$ cat src/rtl/i2s_frame_pair.sv
// i2s_frame_pair: pairs I2S left/right words into stereo frames, buffers them in a FIFO
//
// Ports:
//   sck            - bit clock; all state updates on posedge
//   rst            - synchronous active-high reset
//   in_data        - completed word from the I2S receiver
//   in_left_rightn - receiver channel flag (equals LEFT_LEVEL for a left word)
//   in_en          - one-cycle strobe qualifying in_data
//   out_left       - left sample of the head frame
//   out_right      - right sample of the head frame
//   out_valid      - FIFO holds at least one frame
//   out_ready      - consumer accepts the head frame when out_valid is high
//   level          - number of frames stored
//   orphan_cnt     - saturating count of unpaired words dropped
//   ovf_cnt        - saturating count of frames dropped on a full FIFO
//   clr_cnt        - synchronous clear of both counters
module i2s_frame_pair #(
    parameter int   BITS_PRECISION = 24,
    parameter int   FIFO_DEPTH     = 4,
    parameter logic LEFT_LEVEL     = 1'b0,
    parameter int   CNT_W          = 8
) (
    input  logic                          sck,
    input  logic                          rst,
    input  logic [BITS_PRECISION-1:0]     in_data,
    input  logic                          in_left_rightn,
    input  logic                          in_en,
    output logic [BITS_PRECISION-1:0]     out_left,
    output logic [BITS_PRECISION-1:0]     out_right,
    output logic                          out_valid,
    input  logic                          out_ready,
    output logic [$clog2(FIFO_DEPTH):0]   level,
    output logic [CNT_W-1:0]              orphan_cnt,
    output logic [CNT_W-1:0]              ovf_cnt,
    input  logic                          clr_cnt
);
    localparam int AW = $clog2(FIFO_DEPTH);

    typedef enum logic {WAIT_L, WAIT_R} state_t;

    state_t                    state_q;
    logic [BITS_PRECISION-1:0] hold_l_q;
    logic [BITS_PRECISION-1:0] mem_l_q [FIFO_DEPTH];
    logic [BITS_PRECISION-1:0] mem_r_q [FIFO_DEPTH];
    logic [AW-1:0]             wr_ptr_q, rd_ptr_q;
    logic [AW:0]               level_q, level_d;
    logic [CNT_W-1:0]          orphan_q, orphan_d, ovf_q, ovf_d;
    logic                      is_left, is_right, push, pop, full, wr_en, ovf, orphan;

    assign is_left  = in_en && (in_left_rightn == LEFT_LEVEL);
    assign is_right = in_en && (in_left_rightn != LEFT_LEVEL);
    assign push     = (state_q == WAIT_R) && is_right;
    assign pop      = out_valid && out_ready;
    assign full     = level_q == (AW+1)'(FIFO_DEPTH);
    // A simultaneous pop frees the slot, so a full FIFO still accepts the push.
    assign wr_en    = push && (!full || pop);
    assign ovf      = push && full && !pop;
    assign orphan   = (state_q == WAIT_L) ? is_right : is_left;

    always_comb begin
        level_d  = level_q + (AW+1)'(wr_en) - (AW+1)'(pop);
        orphan_d = clr_cnt ? '0 : (orphan && orphan_q != '1) ? orphan_q + CNT_W'(1) : orphan_q;
        ovf_d    = clr_cnt ? '0 : (ovf && ovf_q != '1) ? ovf_q + CNT_W'(1) : ovf_q;
    end

    always_ff @(posedge sck) begin
        if (rst) begin
            state_q  <= WAIT_L;
            hold_l_q <= '0;
        end else if (is_left) begin
            state_q  <= WAIT_R;
            hold_l_q <= in_data;
        end else if (is_right) begin
            state_q  <= WAIT_L;
        end
    end

    always_ff @(posedge sck) begin
        if (rst) begin
            for (int i = 0; i < FIFO_DEPTH; i++) begin
                mem_l_q[i] <= '0;
                mem_r_q[i] <= '0;
            end
            wr_ptr_q <= '0;
            rd_ptr_q <= '0;
            level_q  <= '0;
            orphan_q <= '0;
            ovf_q    <= '0;
        end else begin
            if (wr_en) begin
                mem_l_q[wr_ptr_q] <= hold_l_q;
                mem_r_q[wr_ptr_q] <= in_data;
                wr_ptr_q          <= wr_ptr_q + AW'(1);
            end
            if (pop) rd_ptr_q <= rd_ptr_q + AW'(1);
            level_q  <= level_d;
            orphan_q <= orphan_d;
            ovf_q    <= ovf_d;
        end
    end

    assign out_left   = mem_l_q[rd_ptr_q];
    assign out_right  = mem_r_q[rd_ptr_q];
    assign out_valid  = level_q != '0;
    assign level      = level_q;
    assign orphan_cnt = orphan_q;
    assign ovf_cnt    = ovf_q;
endmodule
$ cat config.mk
export PLATFORM = ihp-sg13g2
export DESIGN_NAME = i2s_frame_pair
export DESIGN_NICKNAME = d
export VERILOG_FILES = /design/src/rtl/i2s_frame_pair.sv
export SDC_FILE = /design/constraint.sdc
export NUM_CORES = 1
export LEC_CHECK = 0
export BUFFER_PORTS_ARGS = -buffer_cell sg13g2_buf_2
export CORE_ASPECT_RATIO = 1.1
export CORE_MARGIN = 24
export CORE_UTILIZATION = 50
export DETAILED_ROUTE_END_ITERATION = 10
export GPL_TIMING_DRIVEN = 0
export PLACE_DENSITY_LB_ADDON = 0.2
export SYNTH_ARGS = -nofsm -noshare
export SYNTH_HDL_FRONTEND = slang
export SYNTH_SLANG_ARGS = --single-unit
$ cat constraint.sdc
create_clock -name sck -period 3.9 [get_ports sck]
set_clock_uncertainty 0.15 [all_clocks]
set_input_delay 0.78 -clock sck [delete_from_list [all_inputs] [get_ports sck]]
set_output_delay 0.78 -clock sck [all_outputs]
set_load 0.03 [all_outputs]
$ cat ihp-sg13g2_excerpts/config.mk
# Some lines of ihp-sg13g2/config.mk
# The design's config.mk overrides what is set with ?=.
export DONT_USE_CELLS += \
sg13g2_lgcp_1 \
sg13g2_sighold \
sg13g2_slgcp_1 \
sg13g2_dfrbp_2
export IO_PLACER_V ?= Metal2
export IO_PLACER_H ?= Metal3
export MIN_ROUTING_LAYER    ?= Metal2
export MAX_ROUTING_LAYER    ?= Metal5
$ cat ihp-sg13g2_excerpts/tech.lef
# Some lines of ihp-sg13g2/lef/sg13g2_tech.lef
LAYER Metal1
  TYPE ROUTING ;
  DIRECTION HORIZONTAL ;
  PITCH 0.42 ;
  WIDTH 0.16 ;
END Metal1
LAYER Metal2
  TYPE ROUTING ;
  DIRECTION VERTICAL ;
  PITCH 0.48 ;
  WIDTH 0.20 ;
END Metal2
LAYER Metal3
  TYPE ROUTING ;
  DIRECTION HORIZONTAL ;
  PITCH 0.42 ;
  WIDTH 0.20 ;
END Metal3
LAYER Metal4
  TYPE ROUTING ;
  DIRECTION VERTICAL ;
  PITCH 0.48 ;
  WIDTH 0.20 ;
END Metal4
LAYER Metal5
  TYPE ROUTING ;
  DIRECTION HORIZONTAL ;
  PITCH 0.42 ;
  WIDTH 0.20 ;
END Metal5
# Some lines of ihp-sg13g2/lef/sg13g2_stdcell.lef
SITE CoreSite
  CLASS CORE ;
  SIZE 0.48 BY 3.78 ;
END CoreSite
$ cat ihp-sg13g2_excerpts/setRC.tcl
# Some lines of ihp-sg13g2/setRC.tcl
# kohm/um and pF/um, for estimates until the routed wires are extracted.
set_layer_rc -layer Metal2 -resistance 2.53519E-03 -capacitance 1.69121E-04
set_layer_rc -layer Metal3 -resistance 1.54329E-03 -capacitance 1.82832E-04
set_layer_rc -layer Metal4 -resistance 6.31424E-04 -capacitance 1.66454E-04
set_layer_rc -layer Metal5 -resistance 6.84051E-04 -capacitance 8.57431E-05
set_wire_rc -signal -resistance 2.07259E-03 -capacitance 1.73072E-04
set_wire_rc -clock -resistance 2.48603E-03 -capacitance 1.44812E-04
$ cat ihp-sg13g2_excerpts/cells.lib
/* Parts of the Liberty data used for synthesis and timing (excerpt, values as in the source). It
   holds, for a selection of cell families, the type with the most instances after synthesis of the
   first run. It also covers part of the worst setup path after synthesis of the first run. Some of
   that path's arcs have their delay table, with only the index points near the path's slews and
   loads. Where several tables fit an arc's edges, the slowest sets its delay; tables that set no
   delay on this path are left out. Further tables are examples, with their first few index points
   only. Everything else is left out. */
/* ihp-sg13g2/lib/sg13g2_stdcell_typ_1p20V_25C.lib */
library (sg13g2_stdcell_typ_1p20V_25C) {
  delay_model : table_lookup;
  capacitive_load_unit (1,pf);
  leakage_power_unit : "1pW";
  time_unit : "1ns";
  voltage_unit : "1V";
  nom_temperature : 25;
  nom_voltage : 1.2;
  operating_conditions (sg13g2_stdcell_typ_1p20V_25C) {
    process : 1;
    temperature : 25;
    voltage : 1.2;
  }
  power_lut_template (POWER_7x7ds1) {
    variable_1 : input_transition_time;
    variable_2 : total_output_net_capacitance;
  }
  lu_table_template (TIMING_DELAY_7x7ds1) {
    variable_1 : input_net_transition;
    variable_2 : total_output_net_capacitance;
  }
  power_lut_template (passive_POWER_7x1ds1) {
    variable_1 : input_transition_time;
  }
  cell (sg13g2_a21oi_2) {
    area : 14.5152;
    pin (Y) {
      direction : "output";
      function : "!((A1*A2)+B1)";
      max_capacitance : 0.6;
      timing () {
        related_pin : "B1";
        timing_sense : negative_unate;
        timing_type : combinational;
        when : "(A1 * !A2)";
        cell_rise (TIMING_DELAY_7x7ds1) {
          index_1 ("0.0186, 0.0966");
          index_2 ("0.001, 0.0468");
          values ( \
            "0.0401992, 0.177198", \
            "0.0660543, 0.212434" \
          );
        }
      }
    }
    pin (A1) {
      direction : "input";
      capacitance : 0.00581304;
      rise_capacitance : 0.00575811;
      fall_capacitance : 0.00586796;
    }
    pin (A2) {
      direction : "input";
      capacitance : 0.00608028;
      rise_capacitance : 0.00617136;
      fall_capacitance : 0.0059892;
    }
    pin (B1) {
      direction : "input";
      capacitance : 0.00564011;
      rise_capacitance : 0.00578165;
      fall_capacitance : 0.00549856;
    }
  }
  cell (sg13g2_buf_1) {
    area : 7.2576;
    cell_leakage_power : 110.317;
    pin (X) {
      direction : "output";
      function : "A";
      max_capacitance : 0.3;
    }
    pin (A) {
      direction : "input";
      capacitance : 0.00226339;
      rise_capacitance : 0.00229273;
      fall_capacitance : 0.00223405;
    }
  }
  cell (sg13g2_buf_4) {
    area : 14.5152;
    pin (X) {
      direction : "output";
      function : "A";
      max_capacitance : 1.2;
      timing () {
        related_pin : "A";
        timing_sense : positive_unate;
        timing_type : combinational;
        cell_fall (TIMING_DELAY_7x7ds1) {
          index_1 ("0.0186, 0.0966");
          index_2 ("0.001, 0.0936");
          values ( \
            "0.0624446, 0.126646", \
            "0.0998451, 0.165055" \
          );
        }
      }
    }
    pin (A) {
      direction : "input";
      capacitance : 0.00370215;
      rise_capacitance : 0.0038592;
      fall_capacitance : 0.00354511;
    }
  }
  cell (sg13g2_dfrbpq_1) {
    area : 48.9888;
    cell_leakage_power : 510.516;
    pin (Q) {
      direction : "output";
      function : "IQ";
      max_capacitance : 0.3;
    }
    pin (CLK) {
      direction : "input";
      capacitance : 0.00276968;
      rise_capacitance : 0.00296935;
      fall_capacitance : 0.00253673;
      internal_power () {
        rise_power (passive_POWER_7x1ds1) {
          index_1 ("0.0186, 0.0966, 0.174");
          values ( \
            "0.0110468, 0.0106605, 0.0106869" \
          );
        }
      }
    }
    pin (D) {
      direction : "input";
      capacitance : 0.00141962;
      rise_capacitance : 0.00140953;
      fall_capacitance : 0.00142972;
    }
    pin (RESET_B) {
      direction : "input";
      capacitance : 0.00508666;
      rise_capacitance : 0.00509659;
      fall_capacitance : 0.00507838;
    }
    ff (IQ,IQN) {
      clear : "RESET_B'";
      clocked_on : "CLK";
      next_state : "D";
    }
  }
  cell (sg13g2_mux2_1) {
    area : 18.144;
    cell_leakage_power : 246.339;
    pin (X) {
      direction : "output";
      function : "(!S*A0)+(S*A1)";
      max_capacitance : 0.3;
      timing () {
        related_pin : "S";
        timing_sense : negative_unate;
        timing_type : combinational;
        when : "(A0 * !A1)";
        cell_fall (TIMING_DELAY_7x7ds1) {
          index_1 ("0.0186, 0.0966");
          index_2 ("0.001, 0.0234, 0.039");
          values ( \
            "0.138607, 0.204684, 0.240811", \
            "0.171992, 0.237997, 0.274246" \
          );
        }
      }
      internal_power () {
        related_pin : "S";
        rise_power (POWER_7x7ds1) {
          index_1 ("0.0186, 0.0966");
          index_2 ("0.001, 0.0234");
          values ( \
            "0.00907677, 0.00945737", \
            "0.00898543, 0.00934673" \
          );
        }
      }
    }
    pin (A0) {
      direction : "input";
      capacitance : 0.00278055;
      rise_capacitance : 0.00282301;
      fall_capacitance : 0.00273808;
    }
    pin (A1) {
      direction : "input";
      capacitance : 0.00288461;
      rise_capacitance : 0.0029269;
      fall_capacitance : 0.00284232;
    }
    pin (S) {
      direction : "input";
      capacitance : 0.00505031;
      rise_capacitance : 0.00509659;
      fall_capacitance : 0.00500403;
    }
  }
  cell (sg13g2_nand2_1) {
    area : 7.2576;
    cell_leakage_power : 81.2456;
    pin (Y) {
      direction : "output";
      function : "!(A*B)";
      max_capacitance : 0.3;
    }
    pin (A) {
      direction : "input";
      capacitance : 0.00288593;
      rise_capacitance : 0.00292764;
      fall_capacitance : 0.00284422;
    }
    pin (B) {
      direction : "input";
      capacitance : 0.00297812;
      rise_capacitance : 0.00309603;
      fall_capacitance : 0.0028602;
    }
  }
  cell (sg13g2_nand3_1) {
    area : 9.072;
    pin (Y) {
      direction : "output";
      function : "!(A*B*C)";
      max_capacitance : 0.3;
      timing () {
        related_pin : "B";
        timing_sense : negative_unate;
        timing_type : combinational;
        cell_fall (TIMING_DELAY_7x7ds1) {
          index_1 ("0.0186, 0.0966, 0.174");
          index_2 ("0.001, 0.0234, 0.039");
          values ( \
            "0.0533148, 0.188643, 0.281644", \
            "0.0793009, 0.223065, 0.316535", \
            "0.0964369, 0.254611, 0.349713" \
          );
        }
      }
    }
    pin (A) {
      direction : "input";
      capacitance : 0.00287977;
      rise_capacitance : 0.00291574;
      fall_capacitance : 0.0028438;
    }
    pin (B) {
      direction : "input";
      capacitance : 0.00300949;
      rise_capacitance : 0.00311491;
      fall_capacitance : 0.00290407;
    }
    pin (C) {
      direction : "input";
      capacitance : 0.00297917;
      rise_capacitance : 0.00310025;
      fall_capacitance : 0.00285809;
    }
  }
  cell (sg13g2_nor2b_1) {
    area : 9.072;
    cell_leakage_power : 130.258;
    pin (Y) {
      direction : "output";
      function : "!(A+!B_N)";
      max_capacitance : 0.3;
    }
    pin (A) {
      direction : "input";
      capacitance : 0.00292348;
      rise_capacitance : 0.00299738;
      fall_capacitance : 0.00284958;
    }
    pin (B_N) {
      direction : "input";
      capacitance : 0.00226593;
      rise_capacitance : 0.00229613;
      fall_capacitance : 0.00223574;
    }
  }
}
======== Cells and area after synthesis of the first run, for the excerpt's cell types ========
cells by type
  cell                           number  total area (um^2)
  dfrbpq_1                       242     11855.3
  nor2b_1                        150     1360.8
  mux2_1                         147     2667.2
  nand2_1                        102     740.3
  buf_1                          69      500.8
  buf_4                          12      174.2
  nand3_1                        11      99.8
  a21oi_2                        1       14.5
  types not in the excerpt (24)  332     4873.5
  total                          1066    22286.3

======== Slew, load and delay along the worst setup path after synthesis of the first run ========
OpenSTA, ideal clock, no wires.
launch
  path kind ............................... input-to-reg
  input arrival ........................... 0.7800 ns
arc by arc
  cell     arc      edges         slew at the input (ns)  fanout  output load (pF)  cell delay (ns)
  buf_4    A -> X   rise -> rise  0.0000                  10      0.0289            0.0836
  nand3_1  B -> Y   rise -> fall  0.0450                  1       0.0036            0.0778
  buf_4    A -> X   fall -> fall  0.0598                  6       0.0232            0.0977
  a21oi_2  B1 -> Y  fall -> rise  0.0338                  1       0.0087            0.0686
  buf_8    A -> X   rise -> rise  0.0640                  10      0.0244            0.0871
  and4_1   D -> X   rise -> rise  0.0277                  1       0.0027            0.1491
  buf_2    A -> X   rise -> rise  0.0388                  3       0.0164            0.0895
  buf_8    A -> X   rise -> rise  0.0456                  10      0.0582            0.0915
  buf_8    A -> X   rise -> rise  0.0430                  10      0.0510            0.0874
  mux2_1   S -> X   rise -> fall  0.0395                  1       0.0014            0.1488
end of the path
  arrival time ............................ 1.7610 ns
  data required time ...................... 3.6281 ns
  slack ................................... 1.8671 ns

==> impl_metrics.yaml, run 1 <==
logic_synthesis:
  synth_top_area_cell: "dfrbpq_1"
  ys_warn_count: 1
  syn_area_sq_um: 22300
  synth_cell_types: 32
  synth-seq-area-share_pct: 53.2
  syn_avg_cell_area_sq_um: 20.9
  yosys_register_bits: 242
  synth_top_area_share_pct: 53.2
  synthCells: 1066
  synth_area_leaders: "dfrbpq_1 (53%), mux2_1 (12%), mux4_1 (8.2%)"
global_route:
  grt_use_total_pct: 9.65
  grt_max_degree: 9
  grt_overflow: 0
  first_global_vias: 9740
  antenna_found_initial: 0
  grt_pass1_wl_mm: 74.1
timing:
  grt_setup_unrepaired: "no"
  fin_crit_ns: 3.12
  clock.fmax_ghz: 0.321
  fin_tns_setup_ns: 0
  worst_hold_slack_ns: 0.144
  worst_pin_slew_ns: 0.483
  slew_viol_final: 0
  period_share_pct: 80.0
  drv_fanout: 0
  slew_headroom_pct: 80.7
  setup_viol: 0
  finalHoldViolCount: 0
final_layout:
  diodes: 0
  multiInputGateArea_sq_um: 9360
  final_util_pct: 62.9
  regArea_sq_um: 11900
  layout-drive-gt1-share_pct: 11.6
  fin_nets: 1561
  syn2layout_area_growth_pct: 22.2
  nFillCells: 2159
clocking:
  cts_root_buf: "buf_8"
  cts_resized: 0
  clk_latency_ns: 0.30
  cts_sinks: 242
  cts_buffer_depth: 3
  clk_pin_slew_ns: 0.03
  cts_tree: "done"
  numCtsBuffers: 40
  cts_hold_buffers: 0
  htree_levels: 3
  postCtsSetupRepairBufs: 0
routing:
  wl_per_cell_um: 32.2
  vias: 9148
  drt_iter0_drc: 496
  via_per_inst: 5.98
  drtPass1Iterations: 5
  drc: 0
  drt-total-wl_mm: 49.3
  final_antenna_net_count: 0
floorplan:
  initial_core_util_pct: 51.4
  io_pins: 98
  fp-row-count: 57
  num_tap_cells: 0
  core_sq_um: 43300
  die_area_sq_um: 67200
  die_x_um: 249
  die_y_um: 269
worst_setup_path:
  r2r_start: "state_q$_SDFFE_PP0P_"
  crit_arrival_ns: 2.19
  worstSetupPathType: "reg -> out"
  crit_required_ns: 2.97
  cp-start-kind: "flip-flop"
  end_kind: "primary output"
  crit_path_max_fanout: 8
flow_run:
  cap_violations: 0
status:
  status: "complete, no violations"
pwr:
  total_leakage_power_uw: 1.16
  worst_ir_drop_vdd_mv: 3.91
  finalPower_uw: 5810
  power.density_nw_per_um2: 213
worst_hold_path:
  min_from: "mem_l_q[1][17]$_SDFFCE_PN0P_"
  hp-class: "reg -> reg"
place:
  hpwl_mm: 38.6
  io_buffers: 94
  globalplace.congestion: 0.503
-- state kept, by name, summed over array words and instances (netlist names), named ones only --
name / count
mem_l_q: 96
mem_r_q: 96
hold_l_q: 24
orphan_cnt: 8
ovf_cnt: 8
level: 3
rd_ptr_q: 2
wr_ptr_q: 2
state_q: 1
-- area by class of cell --
cell class / instances / share of cell area [%]
Timing Repair Buffer: 182 / 5.48
Multi-Input combinational cell: 710 / 34.4
Inverter: 8 / 0.160
Tie cell: 242 / 6.45
Buffer: 105 / 3.76
Clock buffer: 42 / 6.28
Sequential cell: 242 / 43.5
-- logic make-up after synthesis --
logic type      after synthesis  share of synthesized area [%]
compound gates               98                           4.09
xor+xnor                      5                          0.326
buf+inv                     113                           4.79
flops                       242                           53.2
mux                         195                           20.2
other cells                   1                         0.0326
simple gates                412                           17.4
-- metrics by stage --
| stage | worst slack, ns | cells | area, sq um |
|---|---|---|---|
| after floorplan | 1.87 | 1307 | 24000 |
| after global placement | 1.49 | 1401 | 24900 |
| after detailed placement | 0.629 | 1489 | 25500 |
| after CTS | 0.737 | 1531 | 27200 |
| after global routing | 0.624 | 1531 | 27200 |
| final | 0.781 | 1531 | 27200 |
-- cell usage in the layout (no fill, tap or decap), types with 12 or more instances in the layout --
| cell | synthesis | routed |
|---|---|---|
| nor2_1 | 14 | 14 |
| buf_8 | 9 | 18 |
| and3_1 | 50 | 50 |
| a21oi_1 | 37 | 37 |
| nand2_1 | 102 | 102 |
| tiehi | 1 | 242 |
| buf_4 | 12 | 12 |
| buf_2 | 15 | 109 |
| o21ai_1 | 57 | 57 |
| buf_16 | 0 | 33 |
| buf_1 | 69 | 157 |
| nor2b_1 | 150 | 150 |
| nand4_1 | 53 | 53 |
| mux4_1 | 48 | 48 |
| dfrbpq_1 | 242 | 242 |
| mux2_1 | 147 | 147 |
-- Yosys cell counts (all sizes together) --
cell	number
a21oi	38
a221oi	3
and2	3
and3	51
and4	5
buf	105
dfrbpq	242
inv	8
mux2	147
mux4	48
nand2	102
nand2b	3
nand3	11
nand3b	1
nand4	53
nor2	14
nor2b	150
nor3	12
nor4	3
o21ai	57
or2	3
or3	1
tiehi	1
xnor2	2
xor2	3
-- worst paths after layout --
path / cells past startpoint / to / slack [ns]
max: 7 / out_right[20] / 0.78
max reg2reg: 13 / mem_l_q[2][8]$_SDFFCE_PN0P_ / 1.41
min: 2 / mem_l_q[1][17]$_SDFFCE_PN0P_ / 0.14
min reg2reg: 2 / mem_l_q[1][17]$_SDFFCE_PN0P_ / 0.14
-- metal layers --
metal   track usage (%)  vias up  wire length [um]
Metal5                0        -                16
Metal2             22.8     4262             25300
Metal3             16.3      172             22900
Metal4           0.0640        2              1130
Metal1                -     4712                 -
-- critical path, stage by stage (launching register included) --
cell	delay, ns
dfrbpq_1	0.16
buf_1	0.10
buf_2	0.15
buf_1	0.39
buf_2	0.24
buf_1	0.38
mux4_1	0.34
buf_2	0.13
-- where the power goes --
group	switching, uW	internal, uW
logic	157	105
registers	16.5	3390
clock network	741	1400
total	914	4890
Note: power is estimated with default switching activity, not from simulation.
==> run 2: changes to the inputs <==
Clock period 3.9 ns to 2.74 ns, I/O delays scaled along.
==> run 2 against run 1 <==
Effect of this change: final cell count did not move; critical path type is now in -> reg; critical endpoint is now mem_l_q[2][20]$_SDFFCE_PN0P_; hold slack is essentially flat; largest cell class unchanged; clock power grew 42%; setup slack got worse by 0.64 ns.
==> impl_metrics.yaml, run 2 (synthesis gave the netlist of run 1 again) <==
worst_hold_path:
  hp-class: "reg -> reg"
worst_setup_path:
  critical-path-max-stage-delay_ns: 0.27
  reg2reg_slack_ns: 0.40
  crit_arrival_ns: 2.62
  cp_cell_sequence: "buf_4 > buf_1 > nand3_1 > buf_4 > a21oi_2 > buf_8 > buf_1 > and4_1 > buf_2 > buf_8 > buf_2 > buf_8 > buf_1 > mux2_1"
  crit_slowest_cell: "buf_1"
  crit_required_ns: 2.76
  cp-start-kind: "input pin"
  end_kind: "flip-flop"
  worstSetupPathType: "in -> reg"
  crit_path_max_fanout: 8
status:
  status: "complete, no violations"
floorplan:
  num_tap_cells: 0
  io_pins: 98
  die_area_sq_um: 67200
  die_x_um: 249
  die_y_um: 269
  initial_core_util_pct: 51.4
  core_sq_um: 43300
  fp-row-count: 57
global_route:
  grt_use_total_pct: 9.65
  grt_pass1_wl_mm: 74.1
  grt_max_degree: 9
  first_global_vias: 9740
  antenna_found_initial: 0
  grt_overflow: 0
pwr:
  p_seq_share_pct: 58.7
  finalPower_uw: 8270
  intPower_uw: 6960
  comb_power_share_pct: 4.5
  p_switching_uw: 1300
  total_leakage_power_uw: 1.16
  worst_ir_drop_vdd_mv: 5.55
  switching_share_pct: 15.7
  pwr-share-clk_pct: 36.8
  power.density_nw_per_um2: 303
routing:
  final_antenna_net_count: 0
  via_per_inst: 5.98
  vias: 9161
  drt_iter0_drc: 482
  wl_per_cell_um: 32.2
  drc: 0
  drtPass1Iterations: 5
  drt-total-wl_mm: 49.3
final_layout:
  diodes: 0
  top_regs: "mem_l_q: 96 flops, mem_r_q: 96 flops, hold_l_q: 24 flops"
  layout-drive-gt1-share_pct: 11.9
  final_util_pct: 62.9
  syn2layout_area_growth_pct: 22.3
  final_area_sq_um: 27200
  fin_nets: 1561
  final_cell_mix: "dfrbpq_1 (242), tiehi (242), buf_1 (152)"
timing:
  clock.fmax_ghz: 0.384
  fin_crit_ns: 2.60
  period_share_pct: 95.0
  worst_pin_slew_ns: 0.481
  finalHoldViolCount: 0
  drv_fanout: 0
  slew_headroom_pct: 80.8
  worst_slack_ns: 0.138
  setup_viol: 0
  slew_viol_final: 0
  grt_setup_unrepaired: "no"
place:
  io_buffers: 94
  dpl_worst_slack_ns: -0.299
  globalplace.congestion: 0.503
  hpwl_mm: 38.6
  placed_area_sq_um: 25500
clocking:
  cts_hold_buffers: 0
  postCtsSetupRepairBufs: 0
  cts_sinks: 242
  numCtsBuffers: 40
  cts_buffer_depth: 3
  cts_resized: 2
  cts_root_buf: "buf_8"
  htree_levels: 3
  cts_tree: "done"
  clk_latency_ns: 0.30
  clk_pin_slew_ns: 0.03
flow_run:
  cap_violations: 0
==> run 2: cell count changes in the layout (fill, tap and decap cells not counted) <==
| cell | change |
|---|---|
| buf_1 | -5 |
| buf_2 | +5 |
==> run 2: power by group through the flow <==
stage / combinational, uW / sequential (uW) / clock [uW]
2_1_floorplan: 237 / 4880 / 0
3_3_place_gp: 336 / 4890 / 0
3_5_place_dp: 366 / 4890 / 0
4_1_cts: 367 / 4850 / 3050
5_1_grt: 404 / 4850 / 3190
6_report: 372 / 4850 / 3040
==> run 2: stage by stage <==
stage	std cells	TNS, ns	hold slack (ns)
finish	1531	0	0.144
global placement	1401	0	0.132
global route	1531	0	0.160
CTS	1531	0	0.144
detailed placement	1489	-5.92	0.138
floorplan	1307	0	0.122
==> run 2: cell type report <==
class                   instances  area (sq um)
tie cells                     242          1760
flip-flops and latches        242         11900
inverters                       8          43.5
multi-input cells             710          9360
repair buffers                182          1500
fillers                      2156         16100
plain buffers                 105          1020
clock buffers                  42          1710
==> run 2: path summary, 6_finish.rpt <==
path,from,end,cells after the start
max reg2reg,state_q$_SDFFE_PP0P_,mem_l_q[2][20]$_SDFFCE_PN0P_,13
min reg2reg,mem_l_q[1][17]$_SDFFCE_PN0P_,mem_l_q[1][17]$_SDFFCE_PN0P_,2
max,in_en,mem_l_q[2][20]$_SDFFCE_PN0P_,14
min,mem_l_q[1][17]$_SDFFCE_PN0P_,mem_l_q[1][17]$_SDFFCE_PN0P_,2
==> run 2: worst max-delay path: cells and delay by family <==
| kind | cells | cell delay, ns |
|---|---|---|
| buffers and inverters | 10 | 1.44 |
| AND/OR/NAND/NOR | 2 | 0.33 |
| multiplexers | 1 | 0.22 |
| AO/OA/AOI/OAI | 1 | 0.07 |
==> run 2: metal layers <==
| layer | wire length [um] | share of wire [%] | track usage, % |
|---|---|---|---|
| Metal5 | 7 | 0.014 | 0 |
| Metal4 | 1390 | 2.8 | 0.0640 |
| Metal3 | 22900 | 46 | 16.3 |
| Metal2 | 25000 | 51 | 22.8 |
==> run 3: changes to the inputs <==
Settings changed: PLACE_DENSITY set to 0.78, PLACE_DENSITY_LB_ADDON 0.2 to not set.
==> run 3 against run 2 <==
Effect of this change: register-to-register slack is essentially flat; count of clock-buffer cells in the layout is the same; combinational power is essentially flat; non-clock buffer count is the same; via count grew 1.1%; sequential power is essentially flat; first-iteration DRC count shrank 8.5%; critical path type is now reg -> out; largest cell class unchanged.
==> impl_metrics.yaml, run 3 (synthesis gave the netlist of run 1 again) <==
pwr:
  comb_power_share_pct: 4.5
  intPower_uw: 6960
  power.density_nw_per_um2: 303
  p_switching_uw: 1290
  p_seq_share_pct: 58.8
  finalPower_uw: 8260
  total_leakage_power_uw: 1.18
  worst_ir_drop_vdd_mv: 6.89
  pwr-share-clk_pct: 36.8
  switching_share_pct: 15.6
place:
  placed_area_sq_um: 25500
  io_buffers: 94
  dpl_worst_slack_ns: -0.261
  globalplace.congestion: 0.517
  hpwl_mm: 38.0
  dp.cells: 1489
routing:
  drt_iter0_drc: 441
  via_per_inst: 6.05
  final_antenna_net_count: 0
  wl_per_cell_um: 31.9
  vias: 9259
  drtPass1Iterations: 5
  drc: 0
  drt-total-wl_mm: 48.8
clocking:
  cts_hold_buffers: 0
  cts_sinks: 242
  cts_root_buf: "buf_8"
  clk_pin_slew_ns: 0.02
  htree_levels: 3
  cts_tree: "done"
  clk_latency_ns: 0.29
  numCtsBuffers: 40
  cts_buffer_depth: 3
floorplan:
  core_sq_um: 43300
  io_pins: 98
  fp-row-count: 57
  die_x_um: 249
  num_tap_cells: 0
  die_y_um: 269
  initial_core_util_pct: 51.4
  die_area_sq_um: 67200
timing:
  grt_setup_unrepaired: "no"
  finalHoldViolCount: 0
  setup_viol: 0
  clock.fmax_ghz: 0.385
  worst_slack_ns: 0.139
  fin_crit_ns: 2.60
  drv_fanout: 0
  slew_viol_final: 0
  worst_pin_slew_ns: 0.469
  slew_headroom_pct: 81.3
  period_share_pct: 94.9
worst_setup_path:
  crit_path_max_fanout: 8
  cp-start-kind: "flip-flop"
  crit_arrival_ns: 1.90
  worstSetupPathType: "reg -> out"
  crit_required_ns: 2.04
  end_kind: "primary output"
final_layout:
  final_cell_mix: "dfrbpq_1 (242), tiehi (242), buf_1 (152)"
  top_regs: "mem_l_q: 96 flops, mem_r_q: 96 flops, hold_l_q: 24 flops"
  finalNonFillerCells: 1531
  fin_nets: 1561
  layout-drive-gt1-share_pct: 11.9
  diodes: 0
  syn2layout_area_growth_pct: 22.3
  final_area_sq_um: 27200
global_route:
  grt_max_degree: 9
  grt_use_total_pct: 9.51
  grt_pass1_wl_mm: 73.3
  antenna_found_initial: 0
  first_global_vias: 9783
  grt_overflow: 0
worst_hold_path:
  hp-class: "reg -> reg"
flow_run:
  cap_violations: 0
status:
  status: "complete, no violations"
==> run 3: cell counts in the layout (fill, tap and decap cells not counted) <==
No cell type changed its count.
==> run 3: power groups by stage <==
stage,registers (uW),clock network [uW],logic (uW)
2_1_floorplan,4880,0,237
3_3_place_gp,4890,0,332
3_5_place_dp,4890,0,361
4_1_cts,4850,3040,363
5_1_grt,4850,3170,402
6_report,4850,3030,370
==> run 3: area by class of cell <==
| class | count | area [sq um] |
|---|---|---|
| Buffer | 105 | 1020 |
| Clock buffer | 42 | 1710 |
| Fill cell | 2048 | 16100 |
| Inverter | 8 | 43.5 |
| Multi-Input combinational cell | 710 | 9360 |
| Sequential cell | 242 | 11900 |
| Tie cell | 242 | 1760 |
| Timing Repair Buffer | 182 | 1500 |
==> run 3: final timing paths <==
path | start | endpoint | slack (ns) | depth (start not counted)
worst min-delay path | mem_r_q[1][19]$_SDFFCE_PN0P_ | mem_r_q[1][19]$_SDFFCE_PN0P_ | 0.15 | 2
worst min register to register | mem_r_q[1][19]$_SDFFCE_PN0P_ | mem_r_q[1][19]$_SDFFCE_PN0P_ | 0.15 | 2
worst max register to register | level[2]$_SDFF_PP0_ | mem_r_q[3][20]$_DFFE_PP_ | 0.39 | 12
worst max-delay path | flip-flop | out_right[14] | 0.14 | 7
==> run 3: critical path: stages, from the launching register on <==
cell and delay [ns]:
dfrbpq_1 0.16, buf_1 0.11, buf_1 0.17, buf_1 0.32, buf_1 0.23, buf_1 0.27
mux4_1 0.21, buf_2 0.13
==> run 3: stage by stage <==
| step | hold slack (ns) | setup TNS [ns] | utilization [%] |
|---|---|---|---|
| floorplan | 0.122 | 0 | - |
| global placement | 0.133 | 0 | 57.4 |
| detailed placement | 0.141 | -4.61 | 58.9 |
| CTS | 0.148 | 0 | 62.9 |
| global route | 0.162 | 0 | 62.9 |
| finish | 0.150 | 0 | 62.9 |
==> run 3: repair_timing <==
action | in CTS | in global routing
resized for setup | 1 | 4
hold endpoints to repair | 0 | 0
setup buffers | 0 | 0
endpoints found under the setup margin | 16 | 32
cloned | 0 | 0
==> run 3: layer usage <==
layer | track usage [%] | vias to the layer above | wire, um
Metal4 | 0.198 | 4 | 1730
Metal2 | 22.6 | 4312 | 24500
Metal1 | - | 4702 | -
Metal5 | 0 | - | 8
Metal3 | 15.9 | 241 | 22600
